===== config.mk =====
export PLATFORM = asap7
export DESIGN_NAME = cfg_loader
export DESIGN_NICKNAME = d
export VERILOG_FILES = /design/src/rtl/cfg_pkg.sv /design/src/rtl/cfg_serializer.sv /design/src/rtl/cfg_loader.sv
export SDC_FILE = /design/constraint.sdc
export NUM_CORES = 1
export LEC_CHECK = 0
export BUFFER_PORTS_ARGS = -buffer_cell BUFx2_ASAP7_75t_R
export CAP_MARGIN = 10
export CORE_AREA = 1 1 9.6 16.1
export CORNER = BC
export CTS_CLUSTER_SIZE = 25
export DETAILED_ROUTE_END_ITERATION = 16
export DIE_AREA = 0 0 10.6 17.1
export HOLD_SLACK_MARGIN = 6.0
export PLACE_DENSITY = 0.83
export SLEW_MARGIN = 10
export SYNTH_ARGS = -nofsm -noshare
export SYNTH_HDL_FRONTEND = slang
export SYNTH_SLANG_ARGS = --single-unit

===== constraint.sdc =====
# times in ps, capacitances in fF
create_clock -name clk -period 600 [get_ports clk]
set_input_delay 90 -clock clk [delete_from_list [all_inputs] [get_ports clk]]
set_output_delay 90 -clock clk [all_outputs]
set_load 0.5 [all_outputs]

===== src/rtl/cfg_pkg.sv =====
// Shared definitions for the configuration-chain loader: FSM states,
// header field layout and the default chunk packing.
`ifndef ID_WIDTH
`define ID_WIDTH 8
`endif

package cfg_pkg;

    typedef enum logic [1:0] {
        IDLE  = 2'd0,
        LOAD  = 2'd1,
        SHIFT = 2'd2,
        WAIT  = 2'd3
    } cfg_state_e;

    localparam int HDR_ID_LSB    = 0;
    localparam int HDR_N_LSB     = 16;
    localparam int HDR_N_W       = 16;

    localparam int DEF_WORD_W    = 32;
    localparam int DEF_SHIFT_LEN = 16;
    localparam int CPW           = DEF_WORD_W / DEF_SHIFT_LEN;

    // Chunks carried by one host word for a given word/chunk geometry.
    function automatic int chunksPerWord(input int wordW, input int shiftLen);
        return wordW / shiftLen;
    endfunction

endpackage


===== src/rtl/cfg_serializer.sv =====
// Serialises one chunk (ID bits then payload bits, both LSB-first) onto a
// single bit line, with a start strobe on the first bit. A new load on the
// cycle flagged by last_o continues with no gap between chunks.
module cfg_serializer #(
    parameter int ID_WIDTH  = 8,
    parameter int SHIFT_LEN = 16
) (
    input  logic                 clk,
    input  logic                 crst,
    input  logic                 load_i,
    input  logic [ID_WIDTH-1:0]  id_i,
    input  logic [SHIFT_LEN-1:0] data_i,
    output logic                 start_o,
    output logic                 bit_o,
    output logic                 last_o
);

    localparam int TOTAL = ID_WIDTH + SHIFT_LEN;
    localparam int CW    = $clog2(TOTAL);
    localparam logic [CW-1:0] LAST_IDX = CW'(TOTAL - 1);

    logic [TOTAL-1:0] shQ, shD;
    logic [CW-1:0]    cntQ, cntD;
    logic             activeQ, activeD;
    logic             startQ, startD;
    logic             bitQ, bitD;

    assign last_o  = activeQ && (cntQ == LAST_IDX);
    assign start_o = startQ;
    assign bit_o   = bitQ;

    // Next-state: a load presents ID[0] immediately and keeps the rest queued;
    // otherwise shift until the last bit, then drive the line low.
    always_comb begin
        shD     = shQ;
        cntD    = cntQ;
        activeD = activeQ;
        startD  = 1'b0;
        bitD    = 1'b0;
        if (load_i) begin
            shD     = {data_i, id_i} >> 1;
            bitD    = id_i[0];
            startD  = 1'b1;
            cntD    = '0;
            activeD = 1'b1;
        end else if (activeQ && !last_o) begin
            bitD = shQ[0];
            shD  = shQ >> 1;
            cntD = cntQ + 1'b1;
        end else begin
            activeD = 1'b0;
            cntD    = '0;
        end
    end

    // Serializer registers; the output bit and strobe are registered here.
    always_ff @(posedge clk or posedge crst) begin
        if (crst) begin
            shQ     <= '0;
            cntQ    <= '0;
            activeQ <= 1'b0;
            startQ  <= 1'b0;
            bitQ    <= 1'b0;
        end else begin
            shQ     <= shD;
            cntQ    <= cntD;
            activeQ <= activeD;
            startQ  <= startD;
            bitQ    <= bitD;
        end
    end

endmodule


===== src/rtl/cfg_loader.sv =====
// Host-side driver of the tile configuration chain: takes a header word and
// packed payload words over valid/ready, serialises each chunk tagged with the
// target tile ID, then waits for the chain's returning start pulse.
module cfg_loader
    import cfg_pkg::*;
#(
    parameter int ID_WIDTH  = `ID_WIDTH,
    parameter int SHIFT_LEN = 16,
    parameter int WORD_W    = 32,
    parameter int TIMEOUT   = 4096
) (
    input  logic              clk,
    input  logic              crst,
    input  logic [WORD_W-1:0] in_data,
    input  logic              in_valid,
    output logic              in_ready,
    output logic              cfg_in_start,
    output logic              cfg_bit_in,
    input  logic              chain_ret_start,
    output logic              busy,
    output logic              done,
    output logic              err
);

    localparam int WORD_CHUNKS = chunksPerWord(WORD_W, SHIFT_LEN);
    localparam int WLW         = $clog2(WORD_CHUNKS + 1);
    localparam int TW          = $clog2(TIMEOUT);
    localparam logic [TW-1:0] TMO_MAX = TW'(TIMEOUT - 1);

    cfg_state_e           stateQ, stateD;
    logic                 readyQ, readyD;
    logic [ID_WIDTH-1:0]  idQ, idD;
    logic [HDR_N_W-1:0]   chunkCntQ, chunkCntD;
    logic [WORD_W-1:0]    wordQ, wordD;
    logic [WLW-1:0]       wordLeftQ, wordLeftD;
    logic [TW-1:0]        tmoQ, tmoD;
    logic                 doneQ, doneD;
    logic                 errQ, errD;

    logic                 hs;
    logic                 serLoad;
    logic [SHIFT_LEN-1:0] serData;
    logic                 serLast;
    logic [HDR_N_W-1:0]   hdrN;
    logic [ID_WIDTH-1:0]  hdrId;

    assign hs    = in_valid && readyQ;
    assign hdrN  = in_data[HDR_N_LSB +: HDR_N_W];
    assign hdrId = in_data[HDR_ID_LSB +: ID_WIDTH];

    assign in_ready = readyQ;
    assign busy     = (stateQ != IDLE);
    assign done     = doneQ;
    assign err      = errQ;

    cfg_serializer #(
        .ID_WIDTH  (ID_WIDTH),
        .SHIFT_LEN (SHIFT_LEN)
    ) u_ser (
        .clk     (clk),
        .crst    (crst),
        .load_i  (serLoad),
        .id_i    (idQ),
        .data_i  (serData),
        .start_o (cfg_in_start),
        .bit_o   (cfg_bit_in),
        .last_o  (serLast)
    );

    // Frame FSM: header decode, word intake, chunk sequencing and return wait.
    // The remaining chunks of a word sit right-justified in wordQ.
    always_comb begin
        stateD    = stateQ;
        idD       = idQ;
        chunkCntD = chunkCntQ;
        wordD     = wordQ;
        wordLeftD = wordLeftQ;
        tmoD      = tmoQ;
        doneD     = 1'b0;
        errD      = errQ;
        serLoad   = 1'b0;
        serData   = wordQ[SHIFT_LEN-1:0];
        case (stateQ)
            IDLE: begin
                if (hs) begin
                    idD       = hdrId;
                    chunkCntD = hdrN;
                    errD      = 1'b0;
                    if (hdrN == '0) begin
                        doneD = 1'b1;
                    end else begin
                        stateD = LOAD;
                    end
                end
            end
            LOAD: begin
                if (hs) begin
                    serLoad   = 1'b1;
                    serData   = in_data[SHIFT_LEN-1:0];
                    wordD     = in_data >> SHIFT_LEN;
                    wordLeftD = WLW'(WORD_CHUNKS - 1);
                    chunkCntD = chunkCntQ - 1'b1;
                    stateD    = SHIFT;
                end
            end
            SHIFT: begin
                if (serLast) begin
                    if (chunkCntQ == '0) begin
                        stateD = WAIT;
                        tmoD   = '0;
                    end else if (wordLeftQ != '0) begin
                        serLoad   = 1'b1;
                        serData   = wordQ[SHIFT_LEN-1:0];
                        wordD     = wordQ >> SHIFT_LEN;
                        wordLeftD = wordLeftQ - 1'b1;
                        chunkCntD = chunkCntQ - 1'b1;
                    end else begin
                        stateD = LOAD;
                    end
                end
            end
            WAIT: begin
                if (chain_ret_start) begin
                    doneD  = 1'b1;
                    stateD = IDLE;
                end else if (tmoQ == TMO_MAX) begin
                    errD   = 1'b1;
                    stateD = IDLE;
                end else begin
                    tmoD = tmoQ + 1'b1;
                end
            end
            default: stateD = IDLE;
        endcase
        readyD = (stateD == IDLE) || (stateD == LOAD);
    end

    // Control registers; in_ready is registered so it stays low under reset.
    always_ff @(posedge clk or posedge crst) begin
        if (crst) begin
            stateQ    <= IDLE;
            readyQ    <= 1'b0;
            idQ       <= '0;
            chunkCntQ <= '0;
            wordQ     <= '0;
            wordLeftQ <= '0;
            tmoQ      <= '0;
            doneQ     <= 1'b0;
            errQ      <= 1'b0;
        end else begin
            stateQ    <= stateD;
            readyQ    <= readyD;
            idQ       <= idD;
            chunkCntQ <= chunkCntD;
            wordQ     <= wordD;
            wordLeftQ <= wordLeftD;
            tmoQ      <= tmoD;
            doneQ     <= doneD;
            errQ      <= errD;
        end
    end

endmodule


Word level (Yosys, flattened, before mapping)
Cells that the tools add are included.

Register bits: 107. Input port bits: 36. Logic and storage cells: 109.

Add/subtract/negate cells: 4. Eq/ne operators: 16. Multiplexer cells: 54. Reductions and logical operators: 21.

Operators with widths (count): $mux 32 (4); $mux 16 (7); $pmux 32 s2 (1); $mux 12 (4); $mux 24 (2); $pmux 16 s3 (1); $logic_not 16->1 (2); $mux 2 (12); $pmux 12 s2 (1); $ne 2x2->1 const B (9); $sub 16x1->16 const B (1); $mux 1 (15); $add 12x1->12 const B (1); $eq 12x12->1 const B (1); $reduce_bool 2->1 (6); $mux 5 (2); $reduce_and 5->1 (2); $pmux 2 s4 (1); $pmux 1 s2 (3); $reduce_and 6->1 (1); $add 5x1->5 const B (1); $eq 5x5->1 const B (1); $eq 2x1->1 const B (2); $eq 2x2->1 const B (2); other kinds (10) (13).

Logic depth before layout (Yosys ltp)
Gate-level depths: netlist (run 1).

Depth after elaboration: 7. Gate-level depth with buffers: 10. Depth with buffers taken out: 6.

By module
From an unflattened synthesis (run 1), not the netlist that was laid out.

Cells, all modules: 522. Area, all modules: 75.102 um^2.

By module, submodules not included: cfg_loader (times used 1, cells each 372, area an instance 51.846 um^2, seq. area each 22.366 um^2); cfg_serializer (times used 1, cells each 150, area an instance 23.255 um^2, seq. area each 11.751 um^2).

Worst setup path before layout (run 1)
No wires, ideal clock.

Path kind: reg-to-reg. Start point: register tmoQ[0]. End point: register tmoQ[7]. Arrival: 213.3 ps. Data required time: 584.5 ps. Setup slack: 371.3 ps. Cell stages (with the launch flop): 8. Cells stage by stage: DFFASRHQNx1 > OR3x1 > OR5x1 > BUFx2 > OA21x2 > BUFx3 > OA21x2 > OAI21x1.

Longest elaborated chain between the ends: 4. Elaborated cells between the ends (all ways): 7.

Ends and longest elaborated chain: from (decl) (RTL line cfg_loader.sv:36) `logic [TW-1:0] tmoQ, tmoD;`; from (signal assigned) (RTL line cfg_loader.sv:157) `tmoQ <= tmoD;`; $add 12x1->12 (RTL line cfg_loader.sv:130) `tmoD = tmoQ + 1'b1;`; $mux 12 (RTL line cfg_loader.sv:126) `end else if (tmoQ == TMO_MAX) begin`; $mux 12 (RTL line cfg_loader.sv:123) `if (chain_ret_start) begin`; $pmux 12 s2 (RTL line cfg_loader.sv:83) `case (stateQ)`.

Several ways; a longest one is shown, not always the timed one. The select of a mux whose other input is x is not followed. A chain may end at the register's enable or synchronous reset.

Worst setup path in the final report (run 1)
Start point: register stateQ[0]. End point: register u_ser.shQ[22].

Longest elaborated chain between the ends: 3. Elaborated cells between the ends (all ways): 6.

Ends and longest elaborated chain: from (decl) (RTL line cfg_loader.sv:30) `cfg_state_e stateQ, stateD;`; from (signal assigned) (RTL line cfg_loader.sv:151) `stateQ <= stateD;`; $eq 2x2->1 / $eq 2x1->1 (equally long branches) (RTL line cfg_loader.sv:83); $pmux 1 s2 / $mux 16 (equally long branches); $mux 24 / $reduce_bool 2->1 (equally long branches); to (signal assigned) (RTL line cfg_serializer.sv:59) `shQ <= '0;`; to (signal assigned) (RTL line cfg_serializer.sv:65) `shQ <= shD;`; to (decl) (RTL line cfg_serializer.sv:22) `logic [TOTAL-1:0] shQ, shD;`.

Several ways; a longest one is shown, not always the timed one.

==> results of run 1 <==
## cells in the final DEF (no fill, tap or decap), types with 28 or more instances in the layout
cell         instances
NAND2x1             29
OAI21x1             37
NOR2x1              29
AND3x1              32
AO21x1              58
DFFASRHQNx1         90
BUFx2               41
INVx1               54
TIEHIx1             90
OA21x2              28
## routing by layer
metal | share of wire, % | GRT usage (%)
M6 | 0 | 0
M3 | 57 | 22.7
M4 | 8.6 | 1.89
M5 | 3.7 | 3.50
M7 | 0 | 0
M2 | 31 | 20.2
## logic make-up after synthesis
logic type / synth area share (%)
buf+inv: 7.62
simple gates: 20.5
compound gates: 25.7
other cells: 0.0580
xor+xnor: 0.851
flops: 45.3
## worst min-delay path by stage
stage | start | end | slack [ps] | cells after the start
3_5_place_dp | tmoQ[11] | tmoQ[11] | 39 | 1
5_1_grt | tmoQ[11] | tmoQ[11] | 41 | 1
2_1_floorplan | tmoQ[11] | tmoQ[11] | 37 | 1
6_report | tmoQ[11] | tmoQ[11] | 39 | 1
3_3_place_gp | tmoQ[11] | tmoQ[11] | 39 | 1
4_1_cts | tmoQ[11] | tmoQ[11] | 39 | 1
## registers in the layout (all words and copies together), names as in the netlist
name           flops
u_ser.shQ         23
u_ser.start_o      1
in_ready           1
err                1
u_ser.bit_o        1
u_ser.cntQ         5
u_ser.activeQ      1
done               1
stateQ             2
idQ                8
chunkCntQ         16
wordQ             16
wordLeftQ          2
tmoQ              12
## report_power, final
group | switching, W | internal, W | total [W] | leakage (nW)
sequential | 0.000101 | 0.000350 | 0.000451 | 10.3
combinational | 0.000245 | 0.000223 | 0.000468 | 27.0
clock | 0.0000756 | 0.0000826 | 0.000158 | 1.73
total | 0.000421 | 0.000656 | 0.00108 | 39.0
## area by class of cell
class / instances / area (µm²)
Timing Repair Buffer: 43 / 3.16
Clock buffer: 14 / 1.91
Clock inverter: 2 / 0.175
Fill cell: 676 / 42.2
Tap cell: 110 / 3.21
Tie cell: 90 / 3.94
Inverter: 56 / 2.51
Multi-Input combinational cell: 346 / 35.5
Sequential cell: 90 / 34.1
## per-stage QoR
| stage | setup WS (ps) | area [µm²] | instances | utilization [%] | hold WS, ps |
|---|---|---|---|---|---|
| global placement | 250 | 82.4 | 735 | 65.1 | 38.8 |
| floorplan | 346 | 79.3 | 619 | - | 37.4 |
| global route | 223 | 84.5 | 751 | 66.7 | 41.2 |
| CTS | 239 | 84.5 | 751 | 66.7 | 39.1 |
| detailed placement | 243 | 82.4 | 735 | 65.1 | 39.0 |
| finish | 234 | 84.5 | 751 | 66.7 | 38.9 |
==> summary.txt, run 1 <==
Critical path
  – Critical path endpoint: u_ser.shQ[22]
  – Worst EP required: 635 ps
  – WP depth: 6
  – Reg-to-Reg End: u_ser.shQ[22]
  – Critical Path AT: 401 ps
  – Critical path, cell by cell: NAND2x1 > OR4x1 > BUFx3 > AND2x4 > INVx4 > AO21x1
  – Family with the most delay on the worst path: simple AND/OR/NAND/NOR gates
  – Kind of critical path: flip-flop to flip-flop
  – Worst Setup Start Kind: flip-flop
  – Crit-path slowest cell: DFFASRHQNx1
  – Crit end category: flip-flop
  – Worst reg2reg startpoint: stateQ[0]
  – Flop-to-flop setup slack: 234 ps
  – Max stage delay on crit path: 81 ps
  – Worst Setup SP: stateQ[0]
  – CP max FO: 33
  – Reg2Reg Depth: 6
  – CP Buf/Inv Count: 2

CTS
  – CTS tree: done
  – Clock Tree Root: BUFx4
  – Setup bufs post-CTS: 0
  – Resized Gates After CTS: 0
  – CTS sink count: 90
  – Worst-case clock buffer depth: 2
  – CTS Buf Count: 9
  – CTS clk-pin slew, worst paths: 20 ps
  – Hold_buf cts: 0
  – Clock latency on the worst-skew pair: 50 ps
  – # H-tree levels: 3

Die
  – Die Y: 17.1 µm
  – Die X: 10.6 µm
  – Initial core utilization: 59.5%
  – Die area: 181 µm²
  – CORE AREA: 127 µm²
  – I/O pin count: 42
  – Rows: 55

Logic synthesis
  – Seq/Total Area, Yosys: 45.3%
  – Synthesized cell area: 75.4 µm²
  – Post-synthesis register bit count: 90
  – Synth Instances: 530
  – Asr flop ratio synth: 100%
  – Mapped Avg Cell Area: 0.142 µm²
  – Main synth FF type: DFFASRHQNx1
  – Top cells by area, synth: DFFASRHQNx1 45%, AO21x1 6.7%, OAI21x1 5.7%
  – Synth cell types: 36
  – Yosys top cell area share: 45.3%
  – Synth area leader: DFFASRHQNx1
  – Yosys warns: 1
  – Count leader, synth: DFFASRHQNx1
  – Commonest cells in the netlist: 90 x DFFASRHQNx1, 58 x AO21x1, 55 x INVx1

Power
  – Peak VDD IR: 0.00481 V
  – Pwr dens: 12,800 mW/mm²
  – Pwr Total: 0.00108 W
  – Pleak: 39.0 nW

Final layout
  – Ratio of cells with drive above 1 in the final layout: 20.4%
  – Layout area overhead: 12.1%
  – Layout Nets: 672
  – Ant. Diodes: 0

Route
  – M3 WL: 819 µm
  – DR iter-0 viols: 146
  – DRT Pass-1 Iters: 4
  – Final ANT Viol Nets: 0
  – M4 WL: 124 µm
  – M2 Routed Length: 438 µm
  – WL/cell: 1.91 µm
  – Vias: 5,360
  – Final wirelength: 1.44 mm
  – Vias/cell: 7.14
  – DRC errors left: 0

STA
  – Setup TNS Final: 0 ps
  – FMAX: 2.73 GHz
  – Worst-case clock skew: 4.36 ps
  – Tmin final: 366 ps
  – Unrepaired setup endpoints after global routing: false
  – Count of final setup violators: 0
  – Slew @ Worst Pin: 192 ps
  – Final hold vios: 0
  – Final max-slew violation count: 0
  – Fin crit share: 61.1%
  – Slew margin rel.: 40.0%

Global route
  – Vias in the first global route: 4,993
  – Pin count of the biggest net entering global routing: 56
  – GRT Util Overall: 9.97%
  – Total grt overflow: 0
  – First-pass GRT wire length: 2.37 mm

Run status
  – Status: finished, final reports clean

Run
  – Max_cap viols: 0

Placement
  – RePlAce Congestion: 0.563
  – Port bufs: 41
  – Final HPWL from detailed placement: 1.07 mm

Worst hold path
  – Worst Hold Class: flip-flop to flip-flop
Power figures use the tool's default switching activity.
==> run 2: changes to the inputs <==
==> constraint.sdc (replaced) <==
# times in ps, capacitances in fF
create_clock -name clk -period 370 [get_ports clk]
set_input_delay 55.5 -clock clk [delete_from_list [all_inputs] [get_ports clk]]
set_output_delay 55.5 -clock clk [all_outputs]
set_load 0.5 [all_outputs]
==> summary.txt, run 2 (same netlist as run 1, synthesis figures left out) <==
Run status
  – Status: finished, final reports clean

CTS
  – Hold_buf cts: 0 (unchanged)
  – Clock Tree Root: BUFx4
  – # H-tree levels: 3 (unchanged)
  – CTS sink count: 90 (unchanged)
  – CTS clk-pin slew, worst paths: 20 ps (about the same)
  – Clock latency on the worst-skew pair: 49 ps (about the same)
  – Setup bufs post-CTS: 0 (unchanged)
  – CTS Buf Count: 9 (unchanged)
  – Resized Gates After CTS: 0 (unchanged)
  – Worst-case clock buffer depth: 2 (unchanged)
  – CTS tree: done

Final layout
  – Ant. Diodes: 0 (unchanged)
  – Largest reg by FF count: u_ser.shQ
  – Layout Nets: 676 (+0.60%)
  – Post-route insts no fill: 752 (+0.13%)
  – Most frequent cells in the layout: 90 x DFFASRHQNx1, 90 x TIEHIx1, 58 x AO21x1
  – Top Registers: u_ser.shQ: 23 flops, chunkCntQ: 16 flops, wordQ: 16 flops
  – Layout area overhead: 11.9%
  – Core Util, Final: 66.6% (-0.12 points)
  – Ratio of cells with drive above 1 in the final layout: 20.6% (+0.12 points)
  – Max reg flops: 23 (unchanged)

STA
  – Tmin final: 311 ps (-55.2 ps)
  – Slew @ Worst Pin: 162 ps (-30.2 ps)
  – Worst-case clock skew: 4.32 ps (-0.0412 ps)
  – Fin crit share: 84.1% (+23 points)
  – Count of final setup violators: 0 (unchanged)
  – Final hold vios: 0 (unchanged)
  – Unrepaired setup endpoints after global routing: false
  – Slew margin rel.: 49.4% (+9.4 points)
  – Setup TNS Final: 0 ps (unchanged)
  – FMAX: 3.21 GHz (+18%)
  – Final max-slew violation count: 0 (unchanged)

Critical path
  – Worst path most repeated cell: OR4x1
  – Crit-path slowest cell: NAND2x1
  – Flop-to-flop setup slack: 59 ps (-175 ps)
  – CP max FO: 16 (-52%)
  – Kind of critical path: flip-flop to flip-flop
  – Reg2Reg Depth: 5 (-1)
  – Crit end category: flip-flop
  – Worst Setup Start Kind: flip-flop
  – Worst reg2reg startpoint: u_ser.cntQ[0]
  – Family with the most delay on the worst path: simple AND/OR/NAND/NOR gates
  – Critical path, cell by cell: OR3x2 > OR4x1 > OR4x1 > NAND2x1 > AO22x1
  – Critical Path AT: 346 ps (-55 ps)
  – CP Buf/Inv Count: 0 (-2)
  – Max stage delay on crit path: 79 ps (about the same)
  – Worst EP required: 405 ps (-230 ps)
  – Reg-to-Reg End: chunkCntQ[14]

Power
  – Pwr Total: 0.00171 W (+58%)
  – Pwr dens: 20,200 mW/mm² (+59%)
  – Peak VDD IR: 0.00513 V (+6.6%)
  – Pleak: 39.1 nW (about the same)

Placement
  – Final HPWL from detailed placement: 1.05 mm (-1.6%)
  – Dpl cells: 739 (+0.54%)
  – Port bufs: 41 (unchanged)
  – RePlAce Congestion: 0.555 (-1.5%)

Global route
  – Pin count of the biggest net entering global routing: 48 (-14%)
  – Vias in the first global route: 4,906 (-1.7%)
  – GRT Util Overall: 9.81% (-0.17 points)
  – Total grt overflow: 0 (unchanged)
  – First-pass GRT wire length: 2.33 mm (-1.6%)

Route
  – DRT Pass-1 Iters: 4 (unchanged)
  – Final wirelength: 1.44 mm (about the same)
  – Final ANT Viol Nets: 0 (unchanged)
  – DR iter-0 viols: 93 (-36%)
  – WL/cell: 1.91 µm (about the same)
  – DRC errors left: 0 (unchanged)
  – Vias: 5,242 (-2.2%)
  – Vias/cell: 6.97 (-2.3%)

Die
  – Initial core utilization: 59.5% (unchanged)
  – Die X: 10.6 µm (unchanged)
  – I/O pin count: 42 (unchanged)
  – CORE AREA: 127 µm² (unchanged)
  – Die area: 181 µm² (unchanged)
  – Rows: 55 (unchanged)
  – Die Y: 17.1 µm (unchanged)

Worst hold path
  – Worst Hold Depth: 2 (+1)
  – HP Start: chain_ret_start
  – Min-Delay Endpoint: done
  – Worst Hold Class: input port to flip-flop

Run
  – Max_cap viols: 0 (unchanged)
run 2: layer usage:
layer	GRT usage [%]	wire length (µm)	vias to the layer above
M4	2.12	111	37
M1	-	-	1968
M6	0	0	0
M7	0	0	-
M5	2.77	38	0
M3	23.1	844	301
M2	19.2	442	2936
run 2: how the worst max path moves through the flow:
stage / depth (start not counted) / slack [ps] / startpoint / to
final: 5 / 59 / u_ser.cntQ[0] / chunkCntQ[14]
after global routing: 5 / 53 / u_ser.cntQ[0] / chunkCntQ[7]
after CTS: 5 / 62 / u_ser.cntQ[0] / chunkCntQ[14]
after detailed placement: 5 / 65 / u_ser.cntQ[0] / chunkCntQ[14]
after global placement: 5 / 70 / u_ser.cntQ[0] / chunkCntQ[14]
after floorplan: 7 / 141 / tmoQ[0] / tmoQ[7]
run 2: power by group:
part / leakage [nW] / internal (W) / total, W / switching [W]
logic: 27.6 / 0.000365 / 0.000759 / 0.000394
clock network: 1.24 / 0.0000974 / 0.000215 / 0.000118
registers: 10.3 / 0.000568 / 0.000732 / 0.000164
total: 39.1 / 0.00103 / 0.00171 / 0.000676
run 2: worst reg2reg max path, stage delays in order (launching register included):
cell,delay [ps]
DFFASRHQNx1,54
OR3x2,36
OR4x1,32
OR4x1,60
NAND2x1,83
AO22x1,34
run 2: cell type report:
type / count / area, µm²
inverters: 56 / 2.51
well taps: 110 / 3.21
fillers: 699 / 42.3
repair buffers: 47 / 3.57
clock inverters: 2 / 0.146
tie cells: 90 / 3.94
flip-flops and latches: 90 / 34.1
multi-input cells: 346 / 35.5
clock buffers: 11 / 1.39
run 2: stage by stage:
stage | instance area [µm²] | hold slack (ps) | worst slack, ps
floorplan | 79.3 | 37.4 | 141
global placement | 82.8 | 38.7 | 69.9
detailed placement | 82.8 | 39.4 | 65.2
CTS | 84.4 | 19.2 | 62.3
global route | 84.4 | 18.4 | 52.9
finish | 84.4 | 20.2 | 58.8
==> run 3: changes to the inputs <==
--- a/config.mk
+++ b/config.mk
@@ -7,13 +7,13 @@
 export LEC_CHECK = 0
 export BUFFER_PORTS_ARGS = -buffer_cell BUFx2_ASAP7_75t_R
 export CAP_MARGIN = 10
-export CORE_AREA = 1 1 9.6 16.1
+export CORE_AREA = 1 1 10 16.8
 export CORNER = BC
 export CTS_CLUSTER_SIZE = 25
 export DETAILED_ROUTE_END_ITERATION = 16
-export DIE_AREA = 0 0 10.6 17.1
+export DIE_AREA = 0 0 11 17.8
 export HOLD_SLACK_MARGIN = 6.0
-export PLACE_DENSITY = 0.83
+export PLACE_DENSITY = 0.8
 export SLEW_MARGIN = 10
 export SYNTH_ARGS = -nofsm -noshare
 export SYNTH_HDL_FRONTEND = slang
==> constraint.sdc (replaced) <==
# times in ps, capacitances in fF
create_clock -name clk -period 281 [get_ports clk]
set_input_delay 42.15 -clock clk [delete_from_list [all_inputs] [get_ports clk]]
set_output_delay 42.15 -clock clk [all_outputs]
set_load 0.5 [all_outputs]
==> summary.txt, run 3 (same netlist as run 1, synthesis figures left out) <==
CTS
  – CTS clk-pin slew, worst paths: 20 ps (about the same)
  – Clock latency on the worst-skew pair: 48 ps (about the same)
  – Worst-case clock buffer depth: 2 (unchanged)
  – CTS sink count: 90 (unchanged)
  – CTS Buf Count: 9 (unchanged)
  – Resized Gates After CTS: 0 (unchanged)
  – CTS tree: done
  – # H-tree levels: 3 (unchanged)
  – Clock Tree Root: BUFx4

Final layout
  – Ratio of cells with drive above 1 in the final layout: 23.3% (+2.7 points)
  – FF+latch area: 34.1 µm² (unchanged)
  – Max reg flops: 23 (unchanged)
  – Multi-input gate area: 35.5 µm² (unchanged)
  – Layout Nets: 697 (+3.1%)
  – Ant. Diodes: 0 (unchanged)
  – Layout area overhead: 14.5%
  – Most frequent cells in the layout: 90 x DFFASRHQNx1, 90 x TIEHIx1, 58 x AO21x1
  – Largest reg by FF count: u_ser.shQ
  – Fill cell total of the finished layout: 749 (+7.2%)
  – Top Registers: u_ser.shQ: 23 flops, chunkCntQ: 16 flops, wordQ: 16 flops

Route
  – M3 WL: 860 µm (+1.9%)
  – DR iter-0 viols: 135 (+45%)
  – Final ANT Viol Nets: 0 (unchanged)
  – M4 WL: 114 µm (+2.7%)
  – DRT Pass-1 Iters: 4 (unchanged)
  – Vias/cell: 6.88 (-1.3%)
  – WL/cell: 1.91 µm (-0.30%)
  – Final wirelength: 1.49 mm (+3.5%)
  – DRC errors left: 0 (unchanged)
  – Vias: 5,375 (+2.5%)
  – M2 Routed Length: 478 µm (+8.1%)

Worst hold path
  – Worst Hold Class: input port to flip-flop

STA
  – Unrepaired setup endpoints after global routing: false
  – Slew margin rel.: 62.8% (+13 points)
  – Slew @ Worst Pin: 119 ps (-42.9 ps)
  – Final hold vios: 0 (unchanged)
  – Tmin final: 269 ps (-41.7 ps)
  – Worst hold slack: 8.67 ps (-11.5 ps)
  – Count of final setup violators: 0 (unchanged)
  – Fin crit share: 95.9% (+12 points)
  – Worst-case clock skew: 3.92 ps (-0.400 ps)
  – Setup TNS Final: 0 ps (unchanged)
  – Final max-slew violation count: 0 (unchanged)
  – FMAX: 3.71 GHz (+15%)

Die
  – Die X: 11 µm (+3.8%)
  – Die Y: 17.8 µm (+4.1%)
  – I/O pin count: 42 (unchanged)
  – Initial core utilization: 53.7% (-5.8 points)
  – CORE AREA: 140 µm² (+11%)
  – Rows: 58 (+5.5%)
  – Die area: 196 µm² (+8.0%)

Global route
  – Total grt overflow: 0 (unchanged)
  – Pin count of the biggest net entering global routing: 57 (+19%)
  – Vias in the first global route: 5,153 (+5.0%)
  – M3 Use GR: 22.3% (-0.84 points)
  – M4 Track Usage GR: 2.02% (-0.097 points)
  – Grt peak-use layer: M3
  – First-pass GRT wire length: 2.45 mm (+5.1%)
  – GRT Util Overall: 9.44% (-0.36 points)
  – GRT M2 Usage: 19.1% (-0.16 points)

Critical path
  – Worst EP required: 316 ps (-89 ps)
  – Crit end category: flip-flop
  – Worst Setup Start Kind: flip-flop
  – CP max FO: 26 (+10)
  – Critical Path AT: 305 ps (-42 ps)
  – Kind of critical path: flip-flop to flip-flop

Power
  – Pleak: 40.8 nW (+4.5%)
  – Peak VDD IR: 0.00836 V (+63%)
  – Pwr dens: 26,300 mW/mm² (+30%)

Run
  – Max_cap viols: 0 (unchanged)

Placement
  – RePlAce Congestion: 0.547 (-1.3%)
  – Port bufs: 41 (unchanged)
  – Final HPWL from detailed placement: 1.11 mm (+5.3%)

Run status
  – Status: finished, final reports clean
-- run 3: path summary, 6_finish.rpt --
kind                                      start             to  depth (start not counted)  slack [ps]
worst min-delay path            chain_ret_start           done                          2           9
worst max-delay path              u_ser.cntQ[0]  u_ser.shQ[22]                          6          12
worst max register to register    u_ser.cntQ[0]  u_ser.shQ[22]                          6          12
min in group asynchronous                  crst  u_ser.start_o                          3          14
worst min register to register         tmoQ[11]       tmoQ[11]                          1          41
max in group asynchronous                  crst   chunkCntQ[6]                          3         240
-- run 3: timing repair --
action	CTS	global route
hold endpoints to repair	0	2
hold buffers	0	2
setup buffers	0	0
-- run 3: area by class of cell --
| class | count | share of cell area (%) |
|---|---|---|
| multi-input cells | 346 | 41.1 |
| flip-flops and latches | 90 | 39.5 |
| repair buffers | 68 | 6.30 |
| tie cells | 90 | 4.56 |
| well taps | 116 | 3.92 |
| inverters | 56 | 2.90 |
| clock buffers | 13 | 1.52 |
| clock inverters | 2 | 0.186 |
-- run 3: stage by stage --
step | setup slack, ps | power, W | instance area [µm²] | cells | util (%)
6_report | 11.5 | 0.00227 | 86.3 | 781 | 61.5
5_1_grt | 5.60 | 0.00234 | 86.3 | 781 | 61.5
4_1_cts | 15.6 | 0.00226 | 86.2 | 779 | 61.4
3_5_place_dp | 17.5 | 0.00200 | 84.7 | 764 | 60.4
3_3_place_gp | 24.1 | 0.00198 | 84.7 | 764 | 60.4
2_1_floorplan | 52.3 | 0.00189 | 79.3 | 619 | -
-- run 3: where the power goes --
group          leakage (nW)  internal, W  switching [W]
logic                  29.5     0.000511       0.000559
registers              10.3     0.000747       0.000186
clock network          1.08     0.000110       0.000156
-- run 3: routing by layer --
metal | part of all wire, % | vias up
M3 | 58 | 327
M7 | 0 | -
M5 | 2.4 | 0
M6 | 0 | 0
M1 | - | 2012
M4 | 7.7 | 37
M2 | 32 | 2999
-- run 3: worst max-delay path: stages (launching register included) --
cell         delay, ps
DFFASRHQNx1         54
OR3x2               36
OR4x1               31
OR4x1               46
AND2x4              34
INVx4               29
AO21x1              17
